This design was run with modified .lib files in place of the original ASAP7 PDK's. Gate delays, capacitances and power were changed (see the excerpt below), so these are not the results of the original ASAP7. The PDK's .lef, .gds and wire RC files are unchanged.

[src/rtl/branch_ctrl_fsm.sv]
// branch_ctrl_fsm
//   Initiator side of the branch-resolution handshake. A start pulse in IDLE
//   with a branch opcode runs COMPARE -> EVAL -> RESOLVE. The ALU is held in
//   compare mode, UC_control is raised toward the branch-condition gate, and
//   the PC write toward ALUOut follows branch_taken. Saturating counters
//   record taken and not-taken outcomes.
// Ports
//   clk, reset          : clock, synchronous active-high reset
//   start, opcode       : request and opcode from the main control FSM
//   branch_taken        : gate result, used only in RESOLVE
//   alu_srcA/B, alu_op  : registered ALU drive (compare = A, B, SUB)
//   UC_control, UC_op   : registered gate enable and condition select
//   pc_write, pc_source : PC write enable (combinational) and source select
//   busy, done          : combinational status decoded from state
//   bad_op              : registered pulse for a non-branch start
//   taken_cnt, not_taken_cnt : saturating statistics counters
module branch_ctrl_fsm #(
  parameter int unsigned CNT_W  = 16,
  parameter logic [5:0]  OP_BEQ = 6'h04,
  parameter logic [5:0]  OP_BNE = 6'h05,
  parameter logic [5:0]  OP_BLE = 6'h06,
  parameter logic [5:0]  OP_BGT = 6'h07
) (
  input  logic             clk,
  input  logic             reset,
  input  logic             start,
  input  logic [5:0]       opcode,
  input  logic             branch_taken,
  output logic             alu_srcA,
  output logic [1:0]       alu_srcB,
  output logic [2:0]       alu_op,
  output logic             UC_control,
  output logic [1:0]       UC_op,
  output logic             pc_write,
  output logic [1:0]       pc_source,
  output logic             busy,
  output logic             done,
  output logic             bad_op,
  output logic [CNT_W-1:0] taken_cnt,
  output logic [CNT_W-1:0] not_taken_cnt
);

  typedef enum logic [1:0] {
    S_IDLE,
    S_COMPARE,
    S_EVAL,
    S_RESOLVE
  } state_t;

  localparam logic [2:0]       ALU_SUB = 3'b011;
  localparam logic [CNT_W-1:0] CNT_ONE = {{(CNT_W-1){1'b0}}, 1'b1};

  state_t           state_q, state_d;
  logic             alu_srcA_q, alu_srcA_d;
  logic [2:0]       alu_op_q, alu_op_d;
  logic             uc_control_q, uc_control_d;
  logic [1:0]       uc_op_q, uc_op_d;
  logic [1:0]       pc_source_q, pc_source_d;
  logic             bad_op_q, bad_op_d;
  logic [CNT_W-1:0] taken_cnt_q, taken_cnt_d;
  logic [CNT_W-1:0] not_taken_cnt_q, not_taken_cnt_d;

  logic             is_branch;
  logic [1:0]       op_code_sel;

  always_comb begin
    is_branch   = 1'b1;
    op_code_sel = 2'b00;
    unique case (opcode)
      OP_BEQ:  op_code_sel = 2'b00;
      OP_BNE:  op_code_sel = 2'b01;
      OP_BLE:  op_code_sel = 2'b10;
      OP_BGT:  op_code_sel = 2'b11;
      default: is_branch   = 1'b0;
    endcase
  end

  always_comb begin
    state_d         = state_q;
    uc_op_d         = uc_op_q;
    bad_op_d        = 1'b0;
    taken_cnt_d     = taken_cnt_q;
    not_taken_cnt_d = not_taken_cnt_q;

    unique case (state_q)
      S_IDLE: begin
        if (start) begin
          if (is_branch) begin
            uc_op_d = op_code_sel;
            state_d = S_COMPARE;
          end else begin
            bad_op_d = 1'b1;
          end
        end
      end
      S_COMPARE: state_d = S_EVAL;
      S_EVAL:    state_d = S_RESOLVE;
      S_RESOLVE: begin
        state_d = S_IDLE;
        if (branch_taken) begin
          if (taken_cnt_q != '1) taken_cnt_d = taken_cnt_q + CNT_ONE;
        end else begin
          if (not_taken_cnt_q != '1) not_taken_cnt_d = not_taken_cnt_q + CNT_ONE;
        end
      end
      default: state_d = S_IDLE;
    endcase

    // Registered outputs are decoded from the next state so they line up
    // with the state they belong to, rather than lagging it by a cycle.
    alu_srcA_d   = (state_d != S_IDLE);
    alu_op_d     = (state_d != S_IDLE) ? ALU_SUB : 3'b000;
    uc_control_d = (state_d == S_EVAL) || (state_d == S_RESOLVE);
    pc_source_d  = (state_d == S_RESOLVE) ? 2'b01 : 2'b00;

    // Decoded outputs are masked by reset so a reset arriving in RESOLVE
    // cannot produce a PC write or completion in that same cycle.
    busy     = (state_q != S_IDLE) && !reset;
    done     = (state_q == S_RESOLVE) && !reset;
    pc_write = (state_q == S_RESOLVE) && branch_taken && !reset;
  end

  always_ff @(posedge clk) begin
    if (reset) begin
      state_q         <= S_IDLE;
      alu_srcA_q      <= 1'b0;
      alu_op_q        <= '0;
      uc_control_q    <= 1'b0;
      uc_op_q         <= '0;
      pc_source_q     <= '0;
      bad_op_q        <= 1'b0;
      taken_cnt_q     <= '0;
      not_taken_cnt_q <= '0;
    end else begin
      state_q         <= state_d;
      alu_srcA_q      <= alu_srcA_d;
      alu_op_q        <= alu_op_d;
      uc_control_q    <= uc_control_d;
      uc_op_q         <= uc_op_d;
      pc_source_q     <= pc_source_d;
      bad_op_q        <= bad_op_d;
      taken_cnt_q     <= taken_cnt_d;
      not_taken_cnt_q <= not_taken_cnt_d;
    end
  end

  assign alu_srcA      = alu_srcA_q;
  assign alu_srcB      = 2'b00;
  assign alu_op        = alu_op_q;
  assign UC_control    = uc_control_q;
  assign UC_op         = uc_op_q;
  assign pc_source     = pc_source_q;
  assign bad_op        = bad_op_q;
  assign taken_cnt     = taken_cnt_q;
  assign not_taken_cnt = not_taken_cnt_q;

endmodule

[config.mk]
export PLATFORM = asap7
export DESIGN_NAME = branch_ctrl_fsm
export DESIGN_NICKNAME = d
export VERILOG_FILES = /design/src/rtl/branch_ctrl_fsm.sv
export SDC_FILE = /design/constraint.sdc
export NUM_CORES = 1
export LEC_CHECK = 0
export BUFFER_PORTS_ARGS = -buffer_cell BUFx2_ASAP7_75t_R
export CAP_MARGIN = 20
export CORE_AREA = 1 1 9.1 9.3
export CORNER = TC
export DETAILED_ROUTE_END_ITERATION = 6
export DIE_AREA = 0 0 10.1 10.3
export PLACE_DENSITY = 0.69
export SETUP_SLACK_MARGIN = 10.0
export SYNTH_ARGS = -nofsm -noshare
export SYNTH_HDL_FRONTEND = slang
export SYNTH_SLANG_ARGS = --single-unit
export TC_NLDM_LIB_FILES = /design/modified/asap7sc7p5t_AO_RVT_TT_nldm_211120.lib /design/modified/asap7sc7p5t_INVBUF_RVT_TT_nldm_220122.lib /design/modified/asap7sc7p5t_OA_RVT_TT_nldm_211120.lib /design/modified/asap7sc7p5t_SIMPLE_RVT_TT_nldm_211120.lib /design/modified/asap7sc7p5t_SEQ_RVT_TT_nldm_220123.lib
[constraint.sdc]
# times in ps, capacitances in fF
create_clock -name clk -period 310 [get_ports clk]
set_clock_uncertainty 15 [all_clocks]
set_input_delay 31 -clock clk [delete_from_list [all_inputs] [get_ports clk]]
set_output_delay 31 -clock clk [all_outputs]
set_load 5 [all_outputs]
[asap7_excerpts/config.mk]
# Some lines of asap7/config.mk
# The design's config.mk overrides what is set with ?=.
export DONT_USE_CELLS          = *x1p*_ASAP7* *xp*_ASAP7*
export DONT_USE_CELLS          += SDF* ICG*
export PLACE_DENSITY ?= 0.60
export MIN_ROUTING_LAYER       ?= M2
export MIN_CLK_ROUTING_LAYER   ?= M4
export MAX_ROUTING_LAYER       ?= M7
[asap7_excerpts/tech.lef]
# Some lines of asap7/lef/asap7_tech_1x_201209.lef
LAYER M1
  TYPE ROUTING ;
  DIRECTION VERTICAL ;
  PITCH 0.036 ;
  WIDTH 0.018 ;
END M1
LAYER M2
  TYPE ROUTING ;
  DIRECTION HORIZONTAL ;
  WIDTH 0.018 ;
  PITCH 0.045 0.036 ;
END M2
LAYER M3
  TYPE ROUTING ;
  DIRECTION VERTICAL ;
  PITCH 0.036 ;
  WIDTH 0.018 ;
END M3
LAYER M4
  TYPE ROUTING ;
  DIRECTION HORIZONTAL ;
  PITCH 0.048 ;
  WIDTH 0.024 ;
END M4
LAYER M5
  TYPE ROUTING ;
  DIRECTION VERTICAL ;
  PITCH 0.048 ;
  WIDTH 0.024 ;
END M5
LAYER M6
  TYPE ROUTING ;
  DIRECTION HORIZONTAL ;
  PITCH 0.064 ;
  WIDTH 0.032 ;
END M6
LAYER M7
  TYPE ROUTING ;
  DIRECTION VERTICAL ;
  PITCH 0.064 ;
  WIDTH 0.032 ;
  TYPE ROUTING ;
  DIRECTION VERTICAL ;
END M7
# Some lines of asap7/lef/asap7sc7p5t_28_R_1x_220121a.lef
SITE asap7sc7p5t
  CLASS CORE ;
  SIZE 0.054 BY 0.270 ;
END asap7sc7p5t
[asap7_excerpts/setRC.tcl]
# Some lines of asap7/setRC.tcl
# Resistance in kohm and capacitance in fF, per um of wire. Final timing uses extracted values instead.
set_layer_rc -layer M2 -resistance 4.62311E-02 -capacitance 1.84542E-01
set_layer_rc -layer M3 -resistance 3.63251E-02 -capacitance 1.53955E-01
set_layer_rc -layer M4 -resistance 2.03083E-02 -capacitance 1.89434E-01
set_layer_rc -layer M5 -resistance 1.93005E-02 -capacitance 1.71593E-01
set_layer_rc -layer M6 -resistance 1.18619E-02 -capacitance 1.76146E-01
set_layer_rc -layer M7 -resistance 1.25311E-02 -capacitance 1.47030E-01
set_wire_rc -signal -resistance 3.23151E-02 -capacitance 1.73323E-01
set_wire_rc -clock -resistance 5.13971E-02 -capacitance 1.44549E-01
[asap7_excerpts/modified/cells.lib]
/* modified .lib: these are not the original PDK's values */
/* An excerpt, not the whole library; the values are the modified ones that the flow read. It holds,
   for a selection of cell families, the type with the most instances after synthesis (run 1). Some
   cells of the worst setup path after synthesis (run 1) are included. Delay tables are given for
   some arcs of that path, cut to the rows and columns near its slews and loads. Where several
   tables fit an arc's edges, the slowest sets its delay; tables that set no delay on this path are
   left out. The other tables are samples, cut to their first index points. Units and nominal
   conditions, the same in each file, are given once. Other cells, attributes and tables are
   omitted. */
/* /design/modified/asap7sc7p5t_AO_RVT_TT_nldm_211120.lib (modified) */
library (asap7sc7p5t_AO_RVT_TT_nldm_211120) {
  delay_model : table_lookup;
  capacitive_load_unit (1,ff);
  leakage_power_unit : "1pW";
  time_unit : "1ps";
  voltage_unit : "1V";
  nom_voltage : 0.7;
  lu_table_template (delay_template_7x7_x1) {
    variable_1 : input_net_transition;
    variable_2 : total_output_net_capacitance;
  }
  cell (AO21x1_ASAP7_75t_R) {
    area : 0.08748;
    leakage_power () {
      value : 165.013;
    }
    pin (Y) {
      direction : output;
      function : "(A1 * A2) + (B)";
      timing () {
        related_pin : "A1";
        timing_sense : positive_unate;
        timing_type : combinational;
        cell_rise (delay_template_7x7_x1) {
          index_1 ("5, 10");
          index_2 ("0.72, 1.44, 2.88");
          values ( \
            "15.8188, 18.9236, 24.5654", \
            "16.8699, 19.9732, 25.6098" \
          );
        }
      }
    }
    pin (A1) {
      direction : input;
      capacitance : 0.494862;
    }
    pin (A2) {
      direction : input;
      capacitance : 0.507318;
    }
    pin (B) {
      direction : input;
      capacitance : 0.507956;
    }
  }
}
/* /design/modified/asap7sc7p5t_INVBUF_RVT_TT_nldm_220122.lib (modified) */
library (asap7sc7p5t_INVBUF_RVT_TT_nldm_211120) {
  lu_table_template (delay_template_7x7_x1) {
    variable_1 : input_net_transition;
    variable_2 : total_output_net_capacitance;
  }
  power_lut_template (power_template_7x7_x1) {
    variable_1 : input_transition_time;
    variable_2 : total_output_net_capacitance;
  }
  cell (BUFx2_ASAP7_75t_R) {
    area : 0.0729;
    leakage_power () {
      value : 128.24;
    }
    pin (Y) {
      direction : output;
      function : "A";
    }
    pin (A) {
      direction : input;
      capacitance : 0.438109;
    }
  }
  cell (BUFx6f_ASAP7_75t_R) {
    area : 0.1458;
    pin (Y) {
      direction : output;
      function : "A";
      timing () {
        related_pin : "A";
        timing_sense : positive_unate;
        timing_type : combinational;
        cell_fall (delay_template_7x7_x1) {
          index_1 ("5, 10, 20");
          index_2 ("2.88, 5.76");
          values ( \
            "16.6486, 19.0095", \
            "18.5701, 20.933", \
            "22.3234, 24.6528" \
          );
        }
      }
    }
    pin (A) {
      direction : input;
      capacitance : 0.986353;
    }
  }
  cell (INVx1_ASAP7_75t_R) {
    area : 0.04374;
    leakage_power () {
      value : 40.927;
    }
    pin (Y) {
      direction : output;
      function : "!A";
      timing () {
        related_pin : "A";
        timing_sense : negative_unate;
        timing_type : combinational;
        cell_rise (delay_template_7x7_x1) {
          index_1 ("5, 10");
          index_2 ("0.72, 1.44");
          values ( \
            "5.80201, 8.26665", \
            "7.30746, 9.75736" \
          );
        }
      }
      internal_power () {
        related_pin : "A";
        rise_power (power_template_7x7_x1) {
          index_1 ("5, 10");
          index_2 ("0.72, 1.44");
          values ( \
            "0.0765929, 0.0785969", \
            "0.0732293, 0.0751199" \
          );
        }
      }
    }
    pin (A) {
      direction : input;
      capacitance : 0.533138;
    }
  }
}
/* /design/modified/asap7sc7p5t_OA_RVT_TT_nldm_211120.lib (modified) */
library (asap7sc7p5t_OA_RVT_TT_nldm_211120) {
  lu_table_template (delay_template_7x7_x1) {
    variable_1 : input_net_transition;
    variable_2 : total_output_net_capacitance;
  }
  cell (OA211x2_ASAP7_75t_R) {
    area : 0.11664;
    leakage_power () {
      value : 186.966;
    }
    pin (Y) {
      direction : output;
      function : "(A1 * B * C) + (A2 * B * C)";
      timing () {
        related_pin : "B";
        timing_sense : positive_unate;
        timing_type : combinational;
        when : "(A1 * A2 * C)";
        cell_fall (delay_template_7x7_x1) {
          index_1 ("5, 10");
          index_2 ("1.44, 2.88, 5.76");
          values ( \
            "35.7918, 39.8811, 46.4377", \
            "37.5721, 41.6957, 48.2137" \
          );
        }
      }
    }
    pin (A1) {
      direction : input;
      capacitance : 0.341664;
    }
    pin (A2) {
      direction : input;
      capacitance : 0.361836;
    }
    pin (B) {
      direction : input;
      capacitance : 0.275668;
    }
    pin (C) {
      direction : input;
      capacitance : 0.283118;
    }
  }
}
/* /design/modified/asap7sc7p5t_SIMPLE_RVT_TT_nldm_211120.lib (modified) */
library (asap7sc7p5t_SIMPLE_RVT_TT_nldm_211120) {
  lu_table_template (delay_template_7x7_x1) {
    variable_1 : input_net_transition;
    variable_2 : total_output_net_capacitance;
  }
  power_lut_template (power_template_7x7_x1) {
    variable_1 : input_transition_time;
    variable_2 : total_output_net_capacitance;
  }
  cell (AND3x1_ASAP7_75t_R) {
    area : 0.08748;
    leakage_power () {
      value : 90.684;
    }
    pin (Y) {
      direction : output;
      function : "(A * B * C)";
      timing () {
        related_pin : "A";
        timing_sense : positive_unate;
        timing_type : combinational;
        cell_rise (delay_template_7x7_x1) {
          index_1 ("5, 10, 20");
          index_2 ("0.72, 1.44, 2.88");
          values ( \
            "14.6751, 17.2094, 21.5433", \
            "15.5433, 18.1092, 22.3934", \
            "17.4636, 19.9557, 24.2821" \
          );
        }
      }
      internal_power () {
        related_pin : "C";
        rise_power (power_template_7x7_x1) {
          index_1 ("5, 10");
          index_2 ("0.72, 1.44");
          values ( \
            "0.0865348, 0.0903096", \
            "0.0836892, 0.087291" \
          );
        }
      }
    }
    pin (A) {
      direction : input;
      capacitance : 0.483599;
    }
    pin (B) {
      direction : input;
      capacitance : 0.453472;
    }
    pin (C) {
      direction : input;
      capacitance : 0.452878;
    }
  }
  cell (NAND2x1_ASAP7_75t_R) {
    area : 0.08748;
    leakage_power () {
      value : 96.7096;
    }
    pin (Y) {
      direction : output;
      function : "(!A) + (!B)";
      timing () {
        related_pin : "A";
        timing_sense : negative_unate;
        timing_type : combinational;
        cell_rise (delay_template_7x7_x1) {
          index_1 ("5, 10");
          index_2 ("0.72, 1.44");
          values ( \
            "7.05643, 9.07208", \
            "8.2229, 10.3047" \
          );
        }
      }
    }
    pin (A) {
      direction : input;
      capacitance : 0.970379;
    }
    pin (B) {
      direction : input;
      capacitance : 0.970524;
    }
  }
  cell (NOR2x1_ASAP7_75t_R) {
    area : 0.08748;
    leakage_power () {
      value : 58.2646;
    }
    pin (Y) {
      direction : output;
      function : "(!A * !B)";
      timing () {
        related_pin : "A";
        timing_sense : negative_unate;
        timing_type : combinational;
        cell_rise (delay_template_7x7_x1) {
          index_1 ("5, 10");
          index_2 ("0.72, 1.44, 2.88");
          values ( \
            "7.31197, 9.52236, 13.8769", \
            "8.49657, 10.7244, 15.1015" \
          );
        }
      }
    }
    pin (A) {
      direction : input;
      capacitance : 0.961306;
    }
    pin (B) {
      direction : input;
      capacitance : 0.976493;
    }
  }
  cell (OR3x1_ASAP7_75t_R) {
    area : 0.08748;
    pin (Y) {
      direction : output;
      function : "(A) + (B) + (C)";
      timing () {
        related_pin : "A";
        timing_sense : positive_unate;
        timing_type : combinational;
        cell_fall (delay_template_7x7_x1) {
          index_1 ("20, 40");
          index_2 ("0.72, 1.44, 2.88");
          values ( \
            "17.2004, 19.2809, 22.7109", \
            "20.3743, 22.5018, 25.9689" \
          );
        }
      }
      timing () {
        related_pin : "C";
        timing_sense : positive_unate;
        timing_type : combinational;
        cell_fall (delay_template_7x7_x1) {
          index_1 ("10, 20");
          index_2 ("0.72, 1.44");
          values ( \
            "16.8629, 18.9491", \
            "18.0742, 20.1575" \
          );
        }
      }
    }
    pin (A) {
      direction : input;
      capacitance : 0.408141;
    }
    pin (B) {
      direction : input;
      capacitance : 0.381613;
    }
    pin (C) {
      direction : input;
      capacitance : 0.38181;
    }
  }
  cell (OR4x1_ASAP7_75t_R) {
    area : 0.10206;
    leakage_power () {
      value : 74.6146;
    }
    pin (Y) {
      direction : output;
      function : "(A) + (B) + (C) + (D)";
      timing () {
        related_pin : "D";
        timing_sense : positive_unate;
        timing_type : combinational;
        cell_fall (delay_template_7x7_x1) {
          index_1 ("5, 10, 20");
          index_2 ("0.72, 1.44");
          values ( \
            "21.2709, 23.632", \
            "21.8571, 24.2108", \
            "22.9384, 25.3043" \
          );
        }
      }
    }
    pin (A) {
      direction : input;
      capacitance : 0.411361;
    }
    pin (B) {
      direction : input;
      capacitance : 0.38078;
    }
    pin (C) {
      direction : input;
      capacitance : 0.377966;
    }
    pin (D) {
      direction : input;
      capacitance : 0.39139;
    }
  }
  cell (TIELOx1_ASAP7_75t_R) {
    area : 0.04374;
    leakage_power () {
      value : 1.24169;
    }
    pin (L) {
      direction : output;
      function : "0";
    }
  }
  cell (XNOR2x2_ASAP7_75t_R) {
    area : 0.16038;
    leakage_power () {
      value : 290.941;
    }
    pin (Y) {
      direction : output;
      function : "(A * B) + (!A * !B)";
      timing () {
        related_pin : "A";
        timing_sense : positive_unate;
        timing_type : combinational;
        when : "B";
        cell_rise (delay_template_7x7_x1) {
          index_1 ("5, 10, 20");
          index_2 ("1.44, 2.88");
          values ( \
            "17.8753, 20.892", \
            "18.8178, 21.8341", \
            "20.6529, 23.6592" \
          );
        }
      }
    }
    pin (A) {
      direction : input;
      capacitance : 0.680859;
    }
    pin (B) {
      direction : input;
      capacitance : 0.658244;
    }
  }
}
/* /design/modified/asap7sc7p5t_SEQ_RVT_TT_nldm_220123.lib (modified) */
library (asap7sc7p5t_SEQ_RVT_TT_nldm_220123) {
  lu_table_template (delay_template_7x7) {
    variable_1 : input_net_transition;
    variable_2 : total_output_net_capacitance;
  }
  power_lut_template (passive_power_template_7x1) {
    variable_1 : input_transition_time;
  }
  cell (DFFHQNx1_ASAP7_75t_R) {
    area : 0.2916;
    leakage_power () {
      value : 344.606;
    }
    pin (QN) {
      direction : output;
      function : "IQN";
      timing () {
        related_pin : "CLK";
        timing_sense : non_unate;
        timing_type : rising_edge;
        cell_fall (delay_template_7x7) {
          index_1 ("5, 10");
          index_2 ("2.88, 5.76");
          values ( \
            "58.3555, 70.6575", \
            "60.0763, 72.3787" \
          );
        }
      }
    }
    pin (CLK) {
      direction : input;
      capacitance : 0.389284;
      internal_power () {
        when : "(!D * !QN)";
        fall_power (passive_power_template_7x1) {
          index_1 ("5, 10, 20");
          values ( \
            "0.332825, 0.330835, 0.327413" \
          );
        }
      }
    }
    pin (D) {
      direction : input;
      capacitance : 0.458234;
    }
    ff (IQN,IQNN) {
      clocked_on : "CLK";
      next_state : "!D";
    }
  }
}
The following results are with the modified .lib, not the original.
The excerpt's cells in the synthesized netlist (run 1)

Instances and area:

| library cell                  | count | area of all instances (µm²) |
|---|---|---|
| INVx1                         | 46    | 2.012 |
| DFFHQNx1                      | 39    | 11.372 |
| AND3x1                        | 20    | 1.750 |
| BUFx2                         | 19    | 1.385 |
| OR4x1                         | 14    | 1.429 |
| NAND2x1                       | 14    | 1.225 |
| OR3x1                         | 13    | 1.137 |
| NOR2x1                        | 10    | 0.875 |
| AO21x1                        | 8     | 0.700 |
| XNOR2x2                       | 5     | 0.802 |
| OA211x2                       | 5     | 0.583 |
| BUFx6f                        | 4     | 0.583 |
| TIELOx1                       | 1     | 0.044 |
| types not in the excerpt (13) | 41    | 4.782 |
| all cells                     | 239   | 28.679 |

Cell delays on the worst setup path before layout (run 1)

No wires, ideal clock.

Path type: reg-to-reg
Launch clock arrival: 0.0 ps

Arcs:

| library cell | timing arc | transitions  | input slew (ps) | fanout | load (fF) | cell delay (ps) |
|---|---|---|---|---|---|---|
| DFFHQNx1     | CLK -> QN  | rise -> fall | 0.0             | 6      | 3.36      | 58.7 |
| OR3x1        | A -> Y     | fall -> fall | 37.6            | 1      | 0.99      | 20.8 |
| BUFx6f       | A -> Y     | fall -> fall | 8.3             | 6      | 3.82      | 18.7 |
| OR4x1        | D -> Y     | fall -> fall | 9.5             | 3      | 1.31      | 23.7 |
| OR3x1        | C -> Y     | fall -> fall | 10.6            | 2      | 1.24      | 18.4 |
| OA211x2      | B -> Y     | fall -> fall | 9.1             | 1      | 0.99      | 36.0 |
| BUFx6f       | A -> Y     | fall -> fall | 14.3            | 1      | 0.46      | 18.2 |

Data arrival time: 194.5 ps
Required time: 290.1 ps
Setup slack: 95.7 ps

The following results are with the modified .lib, not the original.
==> results of run 1 <==
## synth_stat cells (all sizes together) (5+ instances only)
cell / n
NAND2: 14
XNOR2: 5
DFFHQN: 39
AO21: 8
BUF: 23
AND3: 20
OR4: 14
AND2: 6
NOR2: 10
OA211: 5
OR2: 11
AOI21: 6
INV: 46
OR3: 13
## cell families (layout without fill, tap and decap cells)
kind of cell | Yosys count | after routing | synth area share [%]
other | 1 | 4 | 0.153
and+or+nand+nor | 96 | 96 | 31.8
AOI/OAI and AO/OA | 28 | 28 | 11.1
DFF | 39 | 39 | 39.7
buffers and inverters | 69 | 116 | 13.9
xor gates and xnor gates | 6 | 6 | 3.36
## power by group
group | switching (uW) | internal, uW | total [uW]
registers | 0.570 | 86.3 | 86.9
clock network | 40.7 | 25.3 | 66.0
logic | 8.44 | 4.52 | 13.0
total | 49.7 | 116 | 166
## state kept, by name, indices dropped and copies added (netlist names)
register and flops:
not_taken_cnt 16, UC_op 2, state_q 2, bad_op 1
alu_op 1, pc_source 1, taken_cnt 16
## routing by layer
layer	vias to the layer above	share of wire (%)
M7	-	0
M3	108	47
M2	1038	38
M1	854	-
M4	36	11
M6	0	0
M5	0	4.6
## worst max path at each step
| stage | start | endpoint | slack [ps] | depth (start not counted) |
|---|---|---|---|---|
| 2_1_floorplan | state_q[0] | not_taken_cnt[12] | 96 | 6 |
| 3_3_place_gp | taken_cnt[9] | taken_cnt[11] | 105 | 5 |
| 3_5_place_dp | taken_cnt[9] | taken_cnt[11] | 105 | 5 |
| 6_report | state_q[1] | pc_write | 68 | 4 |
| 5_1_grt | state_q[0] | pc_write | 58 | 4 |
| 4_1_cts | state_q[0] | pc_write | 66 | 4 |
## cell type report
class	instances	share of cell area, %
Inverter	46	5.95
Timing Repair Buffer	62	13.4
Clock buffer	8	1.98
Sequential cell	39	33.6
Tap cell	60	5.18
Tie cell	4	0.518
Multi-Input combinational cell	130	39.3
## worst max-delay path, delay by kind of cell (launching register included)
kind,cells,cell delay [ps]
DFF,1,71
and+or+nand+nor,3,43
buffers and inverters,1,29
## repair_timing
item                      in CTS  in global routing
hold endpoints to repair       5                  1
resized for setup              0                  0
hold buffers                   7                  2
## metrics by stage
stage | setup slack, ps | total power [uW] | util (%)
3_5_place_dp | 105 | 103 | 49.8
6_report | 67.9 | 166 | 51.9
4_1_cts | 66.5 | 167 | 51.6
5_1_grt | 58.3 | 172 | 51.9
2_1_floorplan | 95.7 | 101 | -
3_3_place_gp | 105 | 103 | 49.8
==> run_results.csv, run 1 <==
group,metric,value,unit
final_layout,fill_cells,388,
routing,drtIter0Drc,45,
routing,ant_nets,0,
final_layout,diodes,0,
synth,synthTopCellsByArea,"DFFHQNx1, INVx1, AND3x1",
global_routing,use_m2,12.5,%
global_routing,grt_start_max_net_pins,30,
routing,wl_per_cell,1.44,microns
floorplanning,coreArea,65.2,sq um
critical_path,start_kind,"register",
clock_tree,cts_root_buf,"BUFx2",
flow_run,drv_cap,0,
sta,slew_headroom,57.5,%
sta,rsz0062_at_grt,"no",
clock_tree,numCtsBuffers,5,
min_path,min_path_type,"input pin to register",
critical_path,crit_top_cell,"OR2x2",
critical_path,critPathMaxStageDelay,71,ps
critical_path,cp.required,264,ps
critical_path,worstSetupPathType,"register to primary output",
clock_tree,clk_pin_slew_worst_paths,32,ps
global_routing,busiest_layer,"M2",
synth,syn_area_per_cell,0.120,sq um
critical_path,cp-end-kind,"primary output",
critical_path,r2r_end,"taken_cnt[11]",
final_layout,syn_to_final_growth,17.8,%
final_layout,final_area,33.8,sq um
sta,setup_viol,0,
placed_design,hpwlAfterDp,389,microns
final_layout,stdcell_count,349,
floorplanning,start_util,44.0,%
synth,ys.flop_type,"DFFHQNx1",
global_routing,grt_util_m4,3.42,%
sta,timing.final.crit_share,78.1,%
min_path,worstHoldStart,"reset",
synth,synth-seq-area-share,39.7,%
routing,route.m3.wl,233,microns
synth,synth_top_area_share,39.7,%
clock_tree,cts_setup_buffers,0,
clock_tree,tritoncts,"done",
synth,synthCells,239,
global_routing,grt_pass1_vias,1947,
synth,yosysTopAreaCell,"DFFHQNx1",
critical_path,slowest_stage,"DFFHQNx1",
floorplanning,die_area,104,sq um
final_layout,layout-drive-gt1-share,34.6,%
routing,wl,501,microns
routing,detail_route.first_pass.iterations,4,
sta,tns,0,ps
routing,num_vias,2036,
power_and_ir_drop,ir_worst_vdd,1.78,mV
sta,fin_crit,242,ps
routing,wl_m4,55,microns
power_and_ir_drop,powerDensity,4910,nW/um^2
placed_design,routabilityCongestion,0.517,
synth,netlist_area,28.7,sq um
sta,finalHoldViolCount,0,
global_routing,gr-total-overflow,0,
floorplanning,die_w,10.1,microns
clock_tree,clock_latency,52,ps
routing,viasPerCell,5.83,
placed_design,postPlaceCellArea,32.5,sq um
sta,drv_slew,0,
floorplanning,fp-row-count,30,
final_layout,layout.nets,298,
sta,worstMarginPinSlew,136,ps
synth,synthArstFlopShare,0,%
final_layout,multiInputGateArea,13.3,sq um
global_routing,grt_pass1_wl,818,microns
min_path,hold_depth,3,
synth,ys_warn_count,1,
critical_path,reg2reg_depth,5,
critical_path,worstPathArrival,196,ps
sta,fmax,4130,MHz
critical_path,timing.rr.start,"state_q[1]",
global_routing,track_usage,6.00,%
floorplanning,io_pins,57,
sta,hold_slack,3.54,ps
floorplanning,die_y,10.3,microns
placed_design,dp.cells,332,
synth,synth.distinct_cells,26,
clock_tree,clockBufferDepth,2,
critical_path,path_max_fanout,6,
synth,synth_seq_cells,39,
global_routing,use_m3,11.3,%
final_layout,final_cell_mix,"BUFx2, INVx1, DFFHQNx1",
final_layout,final_common_cell,"BUFx2",
placed_design,port_buffers,52,
critical_path,path_cells,"OR2x2 -> OR2x2 -> NOR2x1 -> BUFx2",
routing,drc_errors,0,
outcome,outcome,"completed",
min_path,whs_endpoint,"not_taken_cnt[6]",
clock_tree,numClockSinks,39,
clock_tree,ctsHtreeMaxLevel,2,
final_layout,seqCellArea,11.4,sq um
routing,wl_m2,189,microns
power_and_ir_drop,power_leakage,0.0356,uW
critical_path,r2r_slack,103,ps
No activity file was read; power rests on OpenSTA's default activity.
==> run 2: changes to the inputs <==
Clock period 310 ps to 225 ps, I/O delays scaled along.
The following results are with the modified .lib, not the original.
==> run 2 against run 1 <==
Register-to-register slack got worse by 86 ps. Utilization up 3.0 points. Critical path depth unchanged. Wire length up 6.4%. Critical path type unchanged. Critical endpoint unchanged. Clock-buffer cell count shrank 2. Final cell count rose by 4.9%.
==> run_results.csv, run 2 (synthesis gave the netlist of run 1 again) <==
group,metric,value,unit
outcome,outcome,"completed",
final_layout,layout.nets,316,
routing,wl_per_cell,1.46,microns
routing,ant_nets,0,
critical_path,worstSetupPathType,"register to primary output",
global_routing,track_usage,6.37,%
sta,timing.final.crit_share,94.2,%
sta,fin_crit,212,ps
placed_design,place_ws,24.2,ps
routing,viasPerCell,5.86,
routing,route.m3.wl,259,microns
global_routing,grt_pass1_wl,864,microns
sta,rsz0062_at_grt,"yes",
global_routing,gr-total-overflow,0,
final_layout,layout-drive-gt1-share,39.2,%
routing,wl,533,microns
floorplanning,die_area,104,sq um
routing,wl_m2,193,microns
sta,slew_headroom,81.6,%
placed_design,routabilityCongestion,0.540,
routing,wl_m4,56,microns
critical_path,crit_top_cell,"OR2x2",
power_and_ir_drop,ir_worst_vdd,1.64,mV
sta,drv_slew,0,
flow_run,drv_cap,0,
routing,drtIter0Drc,29,
floorplanning,die_y,10.3,microns
clock_tree,clk_pin_slew_worst_paths,32,ps
placed_design,hpwlAfterDp,415,microns
global_routing,grt_start_max_net_pins,19,
power_and_ir_drop,powerDensity,6250,nW/um^2
clock_tree,numClockSinks,39,
sta,finalHoldViolCount,0,
routing,drc_errors,0,
final_layout,final_common_cell,"BUFx2",
sta,fmax,4720,MHz
critical_path,path_max_fanout,5,
final_layout,diodes,0,
critical_path,worstPathArrival,174,ps
routing,num_vias,2144,
final_layout,final_cell_mix,"BUFx2, INVx1, DFFHQNx1",
sta,setup_slack,13.0,ps
sta,tns,0,ps
critical_path,r2r_slack,16,ps
clock_tree,numCtsBuffers,5,
critical_path,cp.required,188,ps
clock_tree,tritoncts,"done",
clock_tree,clockBufferDepth,2,
clock_tree,ctsHtreeMaxLevel,2,
power_and_ir_drop,total_power,223,uW
final_layout,syn_to_final_growth,24.6,%
power_and_ir_drop,power_leakage,0.0401,uW
floorplanning,fp-row-count,30,
floorplanning,start_util,44.0,%
critical_path,path_cells,"OR2x2 -> OR2x2 -> NOR2x1 -> BUFx6f",
sta,worstMarginPinSlew,59.0,ps
floorplanning,io_pins,57,
sta,setup_viol,0,
floorplanning,die_w,10.1,microns
placed_design,port_buffers,52,
clock_tree,cts_root_buf,"BUFx2",
critical_path,slowest_stage,"DFFHQNx1",
critical_path,start_kind,"register",
floorplanning,coreArea,65.2,sq um
min_path,min_path_type,"input pin to register",
critical_path,critPathMaxStageDelay,59,ps
global_routing,grt_pass1_vias,2063,
routing,detail_route.first_pass.iterations,3,
critical_path,cp-end-kind,"primary output",
clock_tree,clock_latency,53,ps
[run 2: changes by cell type in the layout (fill, tap and decap cells not counted), sizes merged]
cell | before | now
INV | 46 | 47
BUF | 70 | 86
[run 2: final timing paths]
path,startpoint,to,cells past startpoint
max,state_q[1],pc_write,4
min,opcode[5],alu_op[0],6
max reg2reg,state_q[1],taken_cnt[11],6
min reg2reg,not_taken_cnt[15],not_taken_cnt[15],1
[run 2: layout make-up]
type	instances	area, sq um
Clock buffer	6	0.481
Clock inverter	1	0.0583
Fill cell	367	29.5
Inverter	46	2.06
Multi-Input combinational cell	130	13.3
Sequential cell	39	11.4
Tap cell	60	1.75
Tie cell	4	0.175
Timing Repair Buffer	80	6.55
[run 2: report_power, final]
group	internal, uW	switching [uW]	total, uW
logic	8.21	12.6	20.8
clock network	25.7	57.2	82.9
registers	119	0.493	119
[run 2: timing repair]
item,CTS,global route
setup endpoints to repair,5,9
resized for setup,6,12
hold endpoints to repair,22,0
setup buffers,0,3
pin swaps,0,2
gates cloned,0,0
hold buffers,12,0
[run 2: critical path, delay by kind of cell, from the launching register on]
kind	cells	cell delay, ps
and+or+nand+nor	3	42
buffers and inverters	1	21
DFF	1	59
[run 2: metal layers]
metal	global-route usage [%]	part of all wire [%]	up-vias
M3	12.8	49	120
M2	12.8	36	1099
M4	3.07	11	37
M5	2.46	4.7	0
M6	0	0	0
M1	-	-	888
M7	0	0	-
[run 2: through the flow]
step                hold slack [ps]  cell area (sq um)  cells  utilization (%)
finish                         5.58               35.7    366             54.8
global route                   2.92               35.7    366             54.8
CTS                            3.03               35.1    363             53.9
detailed placement             34.5               33.6    344             51.5
global placement               34.4               33.6    344             51.5
floorplan                      16.4               28.8    242                -
